File: config.mk
export PLATFORM = asap7
export DESIGN_NAME = rr_arbiter8
export DESIGN_NICKNAME = d
export VERILOG_FILES = /design/src/rtl/rr_arbiter8_pkg.sv /design/src/rtl/rr_arbiter8_pick8.sv /design/src/rtl/rr_arbiter8.sv
export SDC_FILE = /design/constraint.sdc
export NUM_CORES = 1
export LEC_CHECK = 0
export ABC_AREA = 0
export BUFFER_PORTS_ARGS = -buffer_cell BUFx4_ASAP7_75t_R
export CORE_MARGIN = 1
export CORE_UTILIZATION = 40
export CORNER = BC
export CTS_CLUSTER_SIZE = 28
export DETAILED_ROUTE_END_ITERATION = 16
export GPL_TIMING_DRIVEN = 0
export PLACE_DENSITY = 0.62
export SYNTH_ARGS = -nofsm -noshare
export SYNTH_HDL_FRONTEND = slang
export SYNTH_HIERARCHICAL = 1
export SYNTH_MINIMUM_KEEP_SIZE = 0
export SYNTH_SLANG_ARGS = --single-unit
File: constraint.sdc
# times in ps, capacitances in fF
create_clock -name Clock -period 330 [get_ports Clock]
set_input_delay 33 -clock Clock [delete_from_list [all_inputs] [get_ports Clock]]
set_output_delay 33 -clock Clock [all_outputs]
set_load 1 [all_outputs]
File: src/rtl/rr_arbiter8_pkg.sv
// ---------------------------------------------------------------------------
// rr_arbiter8_pkg
// Shared definitions for the 8-way round-robin arbiter: requester count,
// index/counter widths, FSM state encoding, the default hold limit, and a
// one-hot to index helper used when a winner is recorded as the new pointer.
// ---------------------------------------------------------------------------
package rr_arbiter8_pkg;

  localparam int N_REQ            = 8;
  localparam int IDX_W            = $clog2(N_REQ);
  localparam int HOLD_W           = 8;
  localparam int MAX_HOLD_DEFAULT = 15;

  typedef enum logic {
    IDLE  = 1'b0,
    GRANT = 1'b1
  } state_e;

  // Index of the set bit in a one-hot vector (0 when the vector is empty).
  function automatic logic [IDX_W-1:0] onehot_to_idx(input logic [N_REQ-1:0] v);
    logic [IDX_W-1:0] idx;
    idx = '0;
    for (int i = 0; i < N_REQ; i++) begin
      if (v[i]) idx = IDX_W'(i);
    end
    return idx;
  endfunction

endpackage

File: src/rtl/rr_arbiter8_pick8.sv
// ---------------------------------------------------------------------------
// rr_pick8
// Combinational rotate-priority picker. Scans req starting one position after
// ptr (ptr+1, ptr+2, ... wrapping modulo 8, ptr itself last) and returns the
// first requester found as a one-hot vector.
//
// Ports
//   req  [7:0] in  : request lines
//   ptr  [2:0] in  : index of the most recently granted requester
//   pick [7:0] out : one-hot winner, all-zero when no request is pending
//   any        out : at least one request is pending
// ---------------------------------------------------------------------------
module rr_pick8
  import rr_arbiter8_pkg::*;
(
  input  logic [N_REQ-1:0] req,
  input  logic [IDX_W-1:0] ptr,
  output logic [N_REQ-1:0] pick,
  output logic             any
);

  logic [IDX_W-1:0] idx;
  logic             found;

  assign any = |req;

  // NOTE: every variable assigned in an always_comb gets a default at the top
  // of the block, so no path leaves it holding its old value (no latch).
  always_comb begin
    pick  = '0;
    found = 1'b0;
    idx   = '0;
    // The index adder wraps naturally at IDX_W bits, giving the modulo-8 scan.
    for (int i = 1; i <= N_REQ; i++) begin
      idx = ptr + IDX_W'(i);
      if (!found && req[idx]) begin
        pick[idx] = 1'b1;
        found     = 1'b1;
      end
    end
  end

endmodule

File: src/rtl/rr_arbiter8.sv
// ---------------------------------------------------------------------------
// rr_arbiter8
// Eight-requester round-robin arbiter with a bounded grant hold time.
// A grant is issued one cycle after a request is seen in IDLE and held until
// the holder raises done, drops its request, or has held for MAX_HOLD cycles.
// Every release passes through IDLE, so consecutive grants are always
// separated by at least one cycle with gnt = 0.
//
// Ports
//   Clock          in  : rising-edge clock
//   Resetn         in  : asynchronous active-low reset
//   req      [7:0] in  : level-sensitive request lines
//   done           in  : current holder releases the grant (ignored in IDLE)
//   gnt      [7:0] out : registered grant, one-hot or zero
//   gnt_valid      out : registered, equals |gnt
//   timeout        out : registered one-cycle pulse after a forced release
// ---------------------------------------------------------------------------
module rr_arbiter8
  import rr_arbiter8_pkg::*;
#(
  parameter int unsigned MAX_HOLD = MAX_HOLD_DEFAULT  // legal range 1..255
) (
  input  logic             Clock,
  input  logic             Resetn,
  input  logic [N_REQ-1:0] req,
  input  logic             done,
  output logic [N_REQ-1:0] gnt,
  output logic             gnt_valid,
  output logic             timeout
);

  state_e            state, state_d;
  logic [IDX_W-1:0]  ptr, ptr_d;
  logic [HOLD_W-1:0] hold_cnt, hold_cnt_d;
  logic [N_REQ-1:0]  gnt_d;
  logic              gnt_valid_d;
  logic              timeout_d;

  logic [N_REQ-1:0]  pick;
  logic              any;
  logic              holder_req;
  logic              hold_limit;
  logic              release_now;

  rr_pick8 u_pick (
    .req  (req),
    .ptr  (ptr),
    .pick (pick),
    .any  (any)
  );

  // In GRANT, ptr is the index of the current holder.
  assign holder_req  = req[ptr];
  assign hold_limit  = (hold_cnt == HOLD_W'(MAX_HOLD - 1));
  assign release_now = done || !holder_req || hold_limit;

  always_comb begin
    state_d     = state;
    ptr_d       = ptr;
    hold_cnt_d  = hold_cnt;
    gnt_d       = gnt;
    gnt_valid_d = gnt_valid;
    timeout_d   = 1'b0;

    unique case (state)
      IDLE: begin
        gnt_d       = '0;
        gnt_valid_d = 1'b0;
        if (any) begin
          gnt_d       = pick;
          gnt_valid_d = 1'b1;
          ptr_d       = onehot_to_idx(pick);
          hold_cnt_d  = '0;
          state_d     = GRANT;
        end
      end

      GRANT: begin
        if (release_now) begin
          gnt_d       = '0;
          gnt_valid_d = 1'b0;
          state_d     = IDLE;
          // Forced only when neither voluntary cause is present.
          timeout_d   = hold_limit && !done && holder_req;
        end else if (hold_cnt != '1) begin
          hold_cnt_d = hold_cnt + 1'b1;
        end
      end

      default: state_d = IDLE;
    endcase
  end

  // NOTE: state registers use non-blocking assignments so every flop samples
  // the values from before the edge, independent of statement order.
  always_ff @(posedge Clock or negedge Resetn) begin
    if (!Resetn) begin
      state     <= IDLE;
      ptr       <= IDX_W'(N_REQ - 1);  // requester 0 scans first after reset
      hold_cnt  <= '0;
      gnt       <= '0;
      gnt_valid <= 1'b0;
      timeout   <= 1'b0;
    end else begin
      state     <= state_d;
      ptr       <= ptr_d;
      hold_cnt  <= hold_cnt_d;
      gnt       <= gnt_d;
      gnt_valid <= gnt_valid_d;
      timeout   <= timeout_d;
    end
  end

endmodule
======== Word-level counts from Yosys, hierarchy flattened ========
Cells that the tools add are included.
storage, ports and cells
  flip-flop bits (word level) ............. 22
  bits of input ports ..................... 11
  output and inout port bits .............. 10
operators by class
  $add $sub $neg .......................... 8
  muxes and demuxes ....................... 68
  equal/unequal tests ..................... 6
  bitwise operators ....................... 8
  reduce and logical (&&, ||, !) cells .... 31
  $lt $le $gt $ge ......................... 16
operators by type and width
  operator               number
  $mux W8                13
  $or A8 B8 Y8           7
  $lt A3 B4 Y1 const B   8
  $pmux W8 S2            2
  $mux W1                29
  $bmux W1 S3            8
  $demux W1 S3           8
  $ge A3 B1 Y1 const B   8
  $mux W3                6
  $logic_and A1 B1 Y1    17
  $add A3 B3 Y3 const B  4
  $logic_not A1 Y1       9
  $add A8 B1 Y8 const B  1
  $eq A8 B4 Y1 const B   1
  $ne A8 B8 Y1 const B   1
  $reduce_or A8 Y1       1
  $add A3 B2 Y3 const B  2
  $ne A2 B1 Y1 const B   2
  $ne A2 B2 Y1 const B   2
  $pmux W1 S2            2
  $add A3 B1 Y3 const B  1
  $reduce_and A3 Y1      1
  $logic_or A1 B1 Y1     2
  $reduce_and A2 Y1      1
  $not A1 Y1             1

======== Depth between registers and ports, before layout ========
Gate-level depths: netlist (run 1).
  word-level depth ........................ 32
  gate-level depth with buffers ........... 16
  gate-level depth less buffers ........... 14

======== Modules after synthesis ========
The synthesis (run 1) kept the hierarchy.
by module, submodules not included
  module       cells an instance  instances  area an instance (µm²)
  rr_arbiter8  130                1          18.385
  rr_pick8     148                1          15.907

======== Least setup slack after synthesis (run 1) ========
Ideal clock, no wire load.
  path kind ............................... register to register
  start point ............................. register ptr[1]
  end point ............................... register ptr[0]
  period minus slack after synthesis ...... 339.7 ps
  data required time ...................... 314.8 ps
  path buffers ............................ 0
  slack ................................... -9.7 ps
  setup time .............................. 15.2 ps
  data arrival time ....................... 324.5 ps
  cell stages (with the launch flop) ...... 15
  cell sequence ........................... DFFASRHQNx1 -> INVx1 -> INVx1 -> OA211x2 -> OR3x4 -> AND2x4 -> AND4x1 -> AO21x1 -> AO222x2 -> AO21x2 -> INVx1 -> AO21x1 -> AOI21x1 -> OA211x2 -> AOI21x1
between the ends
  elaborated cells on any way between the ends .. 106
RTL lines
  item                                                   line                     source
  from (decl)                                            rr_arbiter8.sv:33        logic [IDX_W-1:0] ptr, ptr_d;
  from (signal assigned)                                 rr_arbiter8.sv:99        ptr <= IDX_W'(N_REQ - 1);
  from (signal assigned)                                 rr_arbiter8.sv:106       ptr <= ptr_d;
  branches (longest 24 deep; another with $lt A3 B4 Y1)  n/a
  $mux W8 (*)                                            rr_arbiter8_pick8.sv:36  if (!found && req[idx]) begin
  net pick[2]                                            rr_arbiter8.sv:39        logic [N_REQ-1:0] pick;
  $mux W3 (*) (6 in series)                              rr_arbiter8_pkg.sv:24    if (v[i]) idx = IDX_W'(i);
Mark *: on every way through the listed nets, which the timed path passes. The select of a mux whose other input is x is not followed.
A chain may end at the register's enable or synchronous reset.

======== Final worst setup path (run 1) ========
Same ends and word-level chain as after synthesis.

==> summary.md, run 1 <==
| Metric | Value |
|---|---|
| Outcome | `complete, but fails checks` |
| Failing checks | `setup timing` |
| Mapped Avg Cell Area | `roughly 0.12 sq um` |
| Die Wd | `~11 um` |
| Synth-to-layout area growth | `23.51%` |
| Clk Latency, worst-skew pair | `around 36 ps` |
| CP Cell Sequence | `INVx2 -> INVx2 -> OA211x2 -> OR3x4 -> AND2x4 -> AND4x1 -> AO21x2 -> AO222x2 -> AO21x2 -> INVx1 -> AO21x1 -> AOI21x1 -> OA211x2 -> AOI21x1` |
| Seq/Total Area, Yosys | `around a quarter` |
| Crit path buf inv count | `3` |
| Die ar. | `approximately 130 sq um` |
| Number of fill cells | `460` |
| First-pass GRT wire length | `around 1300 um` |
| Area after DPL | `39.23 sq um` |
| Core box area | `roughly 82 sq um` |
| Worst slew pin tran | `approximately 46 ps` |
| Final weighted congestion in routability-driven placement | `~0.53` |
| Arrival @ worst endpoint | `361 ps` |
| Count of final setup violators | `3` |
| Post-synth top flop | `DFFASRHQNx1` |
| Total Wirelength | `approximately 770 um` |
| Fin crit period | `339.1 ps` |
| Peak supply drop | `about 7300 uV` |
| Final slew viol count | `0` |
| Endpoint type of the worst setup path | `flop` |
| Hold Crit Class | `in -> async` |
| Yosys Warn Count | `33` |
| Share of post-route cells with drive strength above 1 | `approximately 48%` |
| DRC viols | `0` |
| Netlist cell types | `45` |
| First DRT Iteration DRCs | `between 90 and 100` |
| P_sw | `~0.6 mW` |
| Logic pwr share | `85.6%` |
| # diodes | `0` |
| Final Cell Area | `42.35 sq um` |
| Wire length on M3 | `between 400 and 500 um` |
| Fin Hold WS | `around 9.6 ps` |
| Num CTS Buffers | `3` |
| M2 Wirelength | `approximately 300 um` |
| Period Utilization, post-route | `102.7%` |
| Max incr delay on CP | `51 ps` |
| Detailed placement HPWL | `between 500 and 600 um` |
| Global route total overflow | `0` |
| Cell family with most CP delay | `compound AO/OA/AOI/OAI gates` |
| Largest net degree at the start of global routing | `23` |
| Slew margin rel. | `85.72%` |
| Row cnt | `33` |
| Clock root buffer | `BUFx2` |
| Layout Nets | `between 300 and 400` |
| Max-cap violations | `0` |
| Total GRT Usage | `roughly 7.7%` |
| Final-report hold violation count | `0` |
| Die height | `approximately 11 um` |
| Clk slew on worst S/H paths | `29 ps` |
| Crit Path Max Fanout | `8` |
| Clock Sinks | `22` |
| Critical Path Slowest Stage Cell | `DFFASRHQNx1` |
| Via density | `7.034` |
| Final antenna-violating net count | `0` |
| RSZ-0062 raised after global routing | `true` |
| Internal power | `0.7522 mW` |
| Fmax | `2.949 GHz` |
| Clock tree buffer depth | `2` |
| WP data required | `about 350 ps` |
| Finished Core Util | `between 50% and 60%` |
| Crit path kind | `reg -> reg` |
| Worst clock skew | `4.063 ps` |
| Synth Cell Area | `~34 sq um` |
| Mapped Cells | `278` |
| Final setup margin | `-9.056 ps` |
| M4 WL | `approximately 52 um` |
| Pwr Density | `about 32000 nW/um^2` |
| Port buffer count | `20` |
| Sw frac | `around 45%` |
| TritonCTS clock tree | `built` |
| CP Launch Type | `flop` |
| CTS HTree Levels | `1` |
| Routed len/inst | `1.869 um` |
| Power share of the clock group | `under 10%` |
| Power, Total | `roughly 1.4 mW` |
| DRT Pass-1 Iters | `4` |
| I/O pins | `21` |
| Sequential power share | `between 10% and 20%` |
| Pleak | `27.29 nW` |
| Initial Util | `41.92%` |
| Vias in the first global route | `2768` |
| Routed via count | `~2900` |
| Synthesis-stage register bit count | `22` |
| Asr flop ratio synth | `between 90% and 100%` |
cells by family after synthesis:
logic type      share of synthesized area [%]
compound gates                          28.23
xor+xnor                                3.827
buf+inv                                 9.226
flops                                   24.32
other cells                            0.1276
simple gates                            34.27
flip-flops by register name, indices dropped and copies added, names as in the netlist:
signal,count
gnt_valid,1
timeout,1
state,1
ptr,3
gnt,8
hold_cnt,8
per-layer routing:
layer  global-route usage (%)  share of wire (%)
M2                      17.98                 39
M3                      16.63                 52
M4                     0.7424                6.8
M5                      1.542                1.4
M6                          0                  0
M7                          0                  0
worst reg2reg max path, stage delays in order (launching register included):
cell and delay [ps]:
DFFASRHQNx1 51, INVx2 20, INVx2 16, OA211x2 35, OR3x4 35, AND2x4 17
AND4x1 17, AO21x2 22, AO222x2 30, AO21x2 21, INVx1 7, AO21x1 15
AOI21x1 7, OA211x2 23, AOI21x1 10
synth_stat cells (all sizes together), types with 9 or more instances:
cell	number	area (sq um)
OA211	11	1.283
OR3	16	1.487
AO21	15	1.371
NOR2	13	1.137
OA21	11	1.123
AND4	14	1.458
OAI21	9	1.050
AND2	32	2.945
INV	31	1.414
BUF	14	1.750
AND3	10	0.8748
AO32	13	1.516
DFFASRHQN	22	8.340
through the flow:
stage,TNS (ps),setup slack (ps),cells
floorplan,0,0.05612,299
global placement,-38.08,-19.60,385
detailed placement,-39.46,-20.46,385
CTS,-16.80,-10.20,408
global route,-38.52,-15.43,412
finish,-17.34,-9.056,412
worst paths after layout:
path                        startpoint           to  slack (ps)  cells after the start
hold / removal                  Resetn  hold_cnt[1]          10                      2
min in group Clock         hold_cnt[3]  hold_cnt[3]          44                      1
max in group asynchronous       Resetn       ptr[2]         287                      2
hold reg to reg            hold_cnt[3]  hold_cnt[3]          44                      1
setup reg to reg                ptr[1]       ptr[0]          -9                     14
setup / recovery                ptr[1]       ptr[0]          -9                     14
repair_timing:
item / in CTS / in global routing
endpoints found under the hold margin: 4 / 0
gates resized for setup: 16 / 4
hold buffers: 1 / 0
pin swaps: 22 / 14
endpoints found under the setup margin: 2 / 3
gates cloned: 1 / 0
setup buffers: 17 / 4
placed cells by master (no fill, tap or decap), types with 3 or more instances in the layout:
cell         synthesis  layout
AO21x1              11       9
AO22x1               7       3
OR4x1                7       7
OR2x2                3       3
AO32x1              13      13
NAND2x2              2       6
BUFx4                0      20
OA21x2              11      11
AND5x1               5       5
INVx2                2       4
AND4x1              12      12
NOR2x1              13      12
XNOR2x2              6       6
AND2x2              30      29
BUFx6f               7       6
OR3x1               14      14
AO21x2               4       6
INVx1               28      25
AND3x1              10       9
DFFASRHQNx1         22      22
AO22x2               1       5
OR2x4                4       3
BUFx3                1      21
OA211x2             11      11
NOR3x1               3       3
TIEHIx1              1      22
AOI21x1              8       8
OAI21x1              9       9
BUFx8                2       3
BUFx2                4       8
cell type report:
class	instances	area (sq um)	share of cell area [%]
clock buffers	4	0.3937	0.9294
plain buffers	14	1.866	4.406
repair buffers	43	4.097	9.673
flip-flops and latches	22	8.340	19.69
tie cells	22	0.9623	2.272
well taps	66	1.925	4.544
multi-input cells	210	23.26	54.91
inverters	31	1.516	3.580
power groups by stage:
stage	registers, mW	clock network (mW)	logic [mW]
after floorplan	0.142	0	0.877
after global placement	0.143	0	1.00
after detailed placement	0.144	0	1.01
after CTS	0.138	0.0583	1.13
after global routing	0.140	0.0609	1.20
final	0.138	0.0575	1.16
Note: power is estimated with default switching activity, not from simulation.
==> run 2: changes to the inputs <==
--- a/config.mk
+++ b/config.mk
@@ -10,10 +10,12 @@
 export CORE_MARGIN = 1
 export CORE_UTILIZATION = 40
 export CORNER = BC
+export CTS_BUF_LIST = BUFx2_ASAP7_75t_R
 export CTS_CLUSTER_SIZE = 28
 export DETAILED_ROUTE_END_ITERATION = 16
 export GPL_TIMING_DRIVEN = 0
-export PLACE_DENSITY = 0.62
+export PLACE_DENSITY = 0.66
+export SKIP_LAST_GASP = 1
 export SYNTH_ARGS = -nofsm -noshare
 export SYNTH_HDL_FRONTEND = slang
 export SYNTH_HIERARCHICAL = 1
==> run 2 against run 1 <==
  * The run still ends with setup timing unresolved
  * First-iteration DRC count increased by 64%
  * Core utilization decreased by 0.45 points
  * Clock skew decreased by 0.77 ps
  * Largest power group unchanged
  * Via count decreased by 0.14%
  * Worst hold slack improved by 1.9 ps
  * Power decreased by 2.7%
  * Combinational power about the same
  * Register-to-register slack improved by 2 ps
==> summary.md, run 2 (synthesized netlist as in run 1, its figures left out) <==
| Metric | Value |
|---|---|
| Outcome | `complete, but fails checks` |
| Failing checks | `setup timing` |
| Internal power | `0.7214 mW` |
| M4 WL | `52 um` |
| Row cnt | `33` |
| Clock tree buffer depth | `2` |
| Logic pwr share | `between 80 and 90%` |
| Crit path kind | `reg -> reg` |
| RSZ-0062 raised after global routing | `true` |
| Sw frac | `between 40% and 50%` |
| Clock Sinks | `22` |
| Count of final setup violators | `3` |
| Clk slew on worst S/H paths | `between 20 and 30 ps` |
| Routed len/inst | `1.824 um` |
| DRT Pass-1 Iters | `4` |
| Routed via count | `just under 3000` |
| Total GRT Usage | `7.459%` |
| Period Utilization, post-route | `102.3%` |
| Fin crit period | `337.4 ps` |
| Power share of the clock group | `3.3%` |
| Global route total overflow | `0` |
| Share of post-route cells with drive strength above 1 | `46.80%` |
| First DRT Iteration DRCs | `151` |
| Crit path buf inv count | `4` |
| WP data required | `between 300 and 400 ps` |
| CTS HTree Levels | `1` |
| Pwr Density | `31460 nW/um^2` |
| Max incr delay on CP | `roughly 50 ps` |
| # diodes | `0` |
| Pleak | `26.93 nW` |
| Most frequent cells in the layout | `29 x AND2x2, 25 x INVx1, 22 x DFFASRHQNx1, 22 x TIEHIx1, 20 x BUFx4` |
| Final antenna-violating net count | `0` |
| Final weighted congestion in routability-driven placement | `~0.53` |
| M2 Wirelength | `around 300 um` |
| Vias in the first global route | `between 2000 and 3000` |
| Total Wirelength | `approximately 750 um` |
| Endpoint type of the worst setup path | `flop` |
| Worst clock skew | `about 3.3 ps` |
| Critical Path Slowest Stage Cell | `DFFASRHQNx1` |
| Final-report hold violation count | `0` |
| R2r setup slk | `-7 ps` |
| Finished Core Util | `51.34%` |
| Footprint of the multi-input gates | `between 20 and 25 sq um` |
| Clock root buffer | `BUFx2` |
| Cell family with most CP delay | `compound AO/OA/AOI/OAI gates` |
| Die Wd | `11.26 um` |
| Max-cap violations | `0` |
| Initial Util | `between 40% and 50%` |
| P_sw | `0.5997 mW` |
| Worst slew pin tran | `~45 ps` |
| I/O pins | `21` |
| Reg area | `~8.3 sq um` |
| Fmax | `2.963 GHz` |
| Dpl cells | `~390` |
| Crit Path Max Fanout | `10` |
| Via density | `between 7 and 8` |
| First-pass GRT wire length | `1228 um` |
| Die height | `around 11 um` |
| CP Cell Sequence | `INVx2 -> BUFx6f -> INVx4 -> XNOR2x2 -> OR3x4 -> AND2x4 -> AND4x1 -> AO21x2 -> AO222x2 -> AO21x2 -> INVx1 -> AO21x1 -> AOI21x1 -> OA211x2 -> AOI21x1` |
| Wire length on M3 | `around 380 um` |
| Commonest non-fill, non-tap cell in the layout | `AND2x2` |
| Pre-CTS setup slack | `-18.86 ps` |
| Peak supply drop | `7328 uV` |
| Num CTS Buffers | `3` |
| Highest metal layer with signal wires | `M5` |
| Slew margin rel. | `86.03%` |
| Die ar. | `roughly 130 sq um` |
| Layout Nets | `between 300 and 400` |
| Largest net degree at the start of global routing | `23` |
| CP Launch Type | `flop` |
| Arrival @ worst endpoint | `between 300 and 400 ps` |
| Critical R2R Capture | `ptr[0]` |
| Biggest regs | `gnt (8), hold_cnt (8), ptr (3)` |
| Port buffer count | `20` |
| TritonCTS clock tree | `built` |
| Sequential power share | `a little over a tenth` |
| Number of fill cells | `around 470` |
| Hold Crit Class | `in -> async` |
| Detailed placement HPWL | `between 500 and 600 um` |
| Core box area | `slightly above 80 sq um` |
| Reg2reg start | `ptr[2]` |
| Clk Latency, worst-skew pair | `roughly 35 ps` |
| Final slew viol count | `0` |
| DRC viols | `0` |
| R2R depth | `15` |
| Synth-to-layout area growth | `22.45%` |
| Finished Layout Cells | `410` |
| Final setup margin | `-7.447 ps` |
-- run 2: cell types whose count changed in the layout (fill, tap and decap cells not counted) --
| cell | before | now |
|---|---|---|
| AO22x1 | 3 | 4 |
| INVx4 | 0 | 1 |
| OR2x6 | 2 | 1 |
| BUFx8 | 3 | 2 |
| AO22x2 | 5 | 4 |
| AO21x1 | 9 | 10 |
| BUFx3 | 21 | 19 |
| OR2x4 | 3 | 4 |
| INVx3 | 1 | 0 |
| INVx2 | 4 | 5 |
| AO21x2 | 6 | 5 |
-- run 2: timing repair --
action / in CTS / in global routing
cloned: 1 / 0
endpoints found under the hold margin: 0 / 6
pin swaps: 13 / 13
setup endpoints to repair: 2 / 2
hold buffers: 0 / 1
resized for setup: 13 / 5
setup buffers: 12 / 7
-- run 2: how the worst max path moves through the flow --
stage	startpoint	end	slack [ps]	cells after the start
3_5_place_dp	ptr[0]	ptr[1]	-19	15
6_report	ptr[2]	ptr[0]	-7	15
4_1_cts	ptr[0]	ptr[0]	-7	16
3_3_place_gp	ptr[0]	ptr[1]	-18	15
5_1_grt	ptr[2]	ptr[0]	-15	15
2_1_floorplan	ptr[0]	ptr[0]	0.06	16
-- run 2: cell type report --
cell class / instances / share of cell area, %
multi-input cells: 210 / 55.17
well taps: 66 / 4.583
repair buffers: 41 / 9.340
inverters: 31 / 3.646
tie cells: 22 / 2.292
plain buffers: 14 / 4.444
clock inverters: 1 / 0.1389
flip-flops and latches: 22 / 19.86
clock buffers: 3 / 0.5208
-- run 2: metal layers --
layer / vias to the layer above / GRT usage, %
M5: 0 / 2.011
M4: 16 / 0.9038
M6: 0 / 0
M7: - / 0
M1: 1135 / -
M2: 1603 / 18.06
M3: 140 / 15.10
-- run 2: worst reg2reg max path, stage delays in order, from the launching register on --
cell and delay, ps:
DFFASRHQNx1 50, INVx2 11, BUFx6f 17, INVx4 13
XNOR2x2 31, OR3x4 34, AND2x4 18, AND4x1 18
AO21x2 22, AO222x2 31, AO21x2 20, INVx1 7
AO21x1 14, AOI21x1 7, OA211x2 23, AOI21x1 10
-- run 2: per-stage QoR --
step	TNS (ps)	hold slack [ps]	power (mW)	cell area [sq um]
6_report	-13.15	11.49	1.321	41.99
5_1_grt	-36.44	10.24	1.370	41.99
4_1_cts	-12.24	0.1001	1.272	41.09
3_5_place_dp	-36.25	41.73	1.148	39.23
3_3_place_gp	-35.72	41.65	1.143	39.23
2_1_floorplan	0	7.208	1.019	35.27
-- run 2: power groups by stage --
stage	Combinational [mW]	Sequential, mW	Clock, mW
floorplan	0.877	0.142	0
global placement	1.00	0.143	0
detailed placement	1.01	0.143	0
CTS	1.09	0.138	0.0450
global route	1.18	0.139	0.0478
finish	1.14	0.138	0.0441
==> run 3: changes to the inputs <==
--- a/config.mk
+++ b/config.mk
@@ -21,3 +21,4 @@
 export SYNTH_HIERARCHICAL = 1
 export SYNTH_MINIMUM_KEEP_SIZE = 0
 export SYNTH_SLANG_ARGS = --single-unit
+export TNS_END_PERCENT = 10
==> run 3 against run 2 <==
  * The flow still finishes with violations (setup timing)
  * First-iteration DRC count is 1.3% lower
  * Critical path type unchanged
  * Largest cell class unchanged
  * Cell count is 0.24% lower
  * Worst hold slack better by 0.073 ps
  * Largest power group unchanged
  * Combinational power hardly changed
  * Power is 1.4% lower
  * Maximum frequency hardly changed
  * Wire length is 0.94% lower
  * Clock skew hardly changed
  * Clock power hardly changed
  * Sequential share of layout area is 0.14 points higher
  * Count of clock-buffer cells in the layout stayed put
  * Via count is 2.3% lower
==> summary.md, run 3 (synthesized netlist as in run 1, its figures left out) <==
| Metric | Value |
|---|---|
| Count of final setup violators | `3` |
| Row cnt | `33` |
| Post-Route Setup TNS | `-14.96 ps` |
| WP data required | `352 ps` |
| Worst slew pin tran | `44.49 ps` |
| Die ar. | `126.8 sq um` |
| Number of fill cells | `around 470` |
| First DRT Iteration DRCs | `149` |
| Hold Crit Class | `in -> async` |
| Final slew viol count | `0` |
| Layout Nets | `355` |
| Endpoint type of the worst setup path | `flop` |
| DRT Pass-1 Iters | `3` |
| Core box area | `between 80 and 90 sq um` |
| Total GRT Usage | `7.453%` |
| Max-cap violations | `0` |
| Crit path kind | `reg -> reg` |
| Wire length on M3 | `~370 um` |
| CP Launch Type | `flop` |
| Num CTS Buffers | `3` |
| M4 WL | `a little under 50 um` |
| Peak supply drop | `7304 uV` |
| Routed len/inst | `roughly 1.8 um` |
| Pre-CTS setup slack | `-18.86 ps` |
| Global route total overflow | `0` |
| CTS HTree Levels | `1` |
| Critical R2R Capture | `ptr[0]` |
| Total Wirelength | `around 740 um` |
| Largest net degree at the start of global routing | `23` |
| Final setup margin | `-7.268 ps` |
| TritonCTS clock tree | `built` |
| I/O pins | `21` |
| Most frequent cells in the layout | `29 x AND2x2, 25 x INVx1, 22 x DFFASRHQNx1, 22 x TIEHIx1, 20 x BUFx4` |
| Routed via count | `2827` |
| Via density | `approximately 6.9` |
| Fmax | `just under 3 GHz` |
| Final antenna-violating net count | `0` |
| Detailed placement HPWL | `around 550 um` |
| Share of post-route cells with drive strength above 1 | `between 40% and 50%` |
| Clk slew on worst S/H paths | `roughly 28 ps` |
| Arrival @ worst endpoint | `359 ps` |
| Slew margin rel. | `86.10%` |
| Vias in the first global route | `2628` |
| Crit Path Max Fanout | `10` |
| Clk Latency, worst-skew pair | `around 35 ps` |
| # diodes | `0` |
| Fin crit period | `337.3 ps` |
| Finished Layout Cells | `409` |
| Die Wd | `11.26 um` |
| Final weighted congestion in routability-driven placement | `0.5324` |
| R2r setup slk | `-7 ps` |
| R2R depth | `15` |
| Power, Total | `roughly 1.3 mW` |
| Reg2reg start | `ptr[2]` |
| Commonest non-fill, non-tap cell in the layout | `AND2x2` |
| Port buffer count | `20` |
| Die height | `approximately 11 um` |
| Clock root buffer | `BUFx2` |
| Worst clock skew | `~3.3 ps` |
| Clock tree buffer depth | `2` |
| Clock Sinks | `22` |
| Pwr Density | `31250 nW/um^2` |
| M2 Wirelength | `about 300 um` |
| Final-report hold violation count | `0` |
| Dpl cells | `roughly 390` |
| Initial Util | `between 40% and 50%` |
| Synth-to-layout area growth | `21.60%` |
| Biggest regs | `gnt (8), hold_cnt (8), ptr (3)` |
| DRC viols | `0` |
| Outcome | `complete, but fails checks` |
| Pleak | `roughly 27 nW` |
| RSZ-0062 raised after global routing | `true` |
| Failing checks | `setup timing` |
| Period Utilization, post-route | `102.2%` |
| First-pass GRT wire length | `around 1200 um` |
## run 3: per-stage QoR
stage               hold WS, ps  area, sq um  util, %
floorplan                 7.208        35.27        -
global placement          41.65        39.23    47.97
detailed placement        41.73        39.23    47.97
CTS                      0.1001        41.09    50.23
global route              10.24        41.70    50.98
finish                    11.57        41.70    50.98
## run 3: worst max-delay path, stage by stage, from the launching register on
cell and delay, ps:
DFFASRHQNx1 50, INVx2 10, BUFx6f 17, INVx4 12
XNOR2x2 30, OR3x4 33, AND2x4 18, AND4x1 17
AO21x2 22, AO222x2 30, AO21x2 20, INVx1 6
AO21x1 14, AOI21x1 7, OA211x2 23, AOI21x1 10
## run 3: metal layers
metal	part of all wire, %	vias to the layer above	track usage [%]
M1	-	1133	-
M2	41	1550	18.04
M3	50	128	15.10
M4	6.6	16	0.9038
M5	2.7	0	2.011
M6	0	0	0
M7	0	-	0
## run 3: cell type report
class | instances | area [sq um] | area share [%]
buffer | 14 | 1.866 | 4.476
clock buffer | 3 | 0.2187 | 0.5245
clock inverter | 1 | 0.05832 | 0.1399
inverter | 31 | 1.531 | 3.671
multi-input combinational | 210 | 22.99 | 55.14
sequential | 22 | 8.340 | 20.00
tap | 66 | 1.925 | 4.615
tie | 22 | 0.9623 | 2.308
timing repair buffer | 40 | 3.805 | 9.126
## run 3: power breakdown
group          switching [mW]  total (mW)  internal [mW]
sequential             0.0138       0.138          0.124
clock                  0.0306      0.0441         0.0135
combinational           0.546        1.12          0.575
total                   0.591        1.30          0.712
## run 3: what timing repair did
item | in CTS | in global routing
hold buffers | 0 | 1
gates resized for setup | 13 | 1
setup buffers | 12 | 6
hold endpoints to repair | 0 | 6
cloned | 1 | 0
pin swaps | 13 | 7
endpoints found under the setup margin | 2 | 2
## run 3: how the worst max path moves through the flow
| stage | end | from | slack, ps |
|---|---|---|---|
| final | ptr[0] | ptr[2] | -7 |
| after global routing | ptr[0] | ptr[0] | -16 |
| after CTS | ptr[0] | ptr[0] | -7 |
| after detailed placement | ptr[1] | ptr[0] | -19 |
| after global placement | ptr[1] | ptr[0] | -18 |
| after floorplan | ptr[0] | ptr[0] | 0.06 |
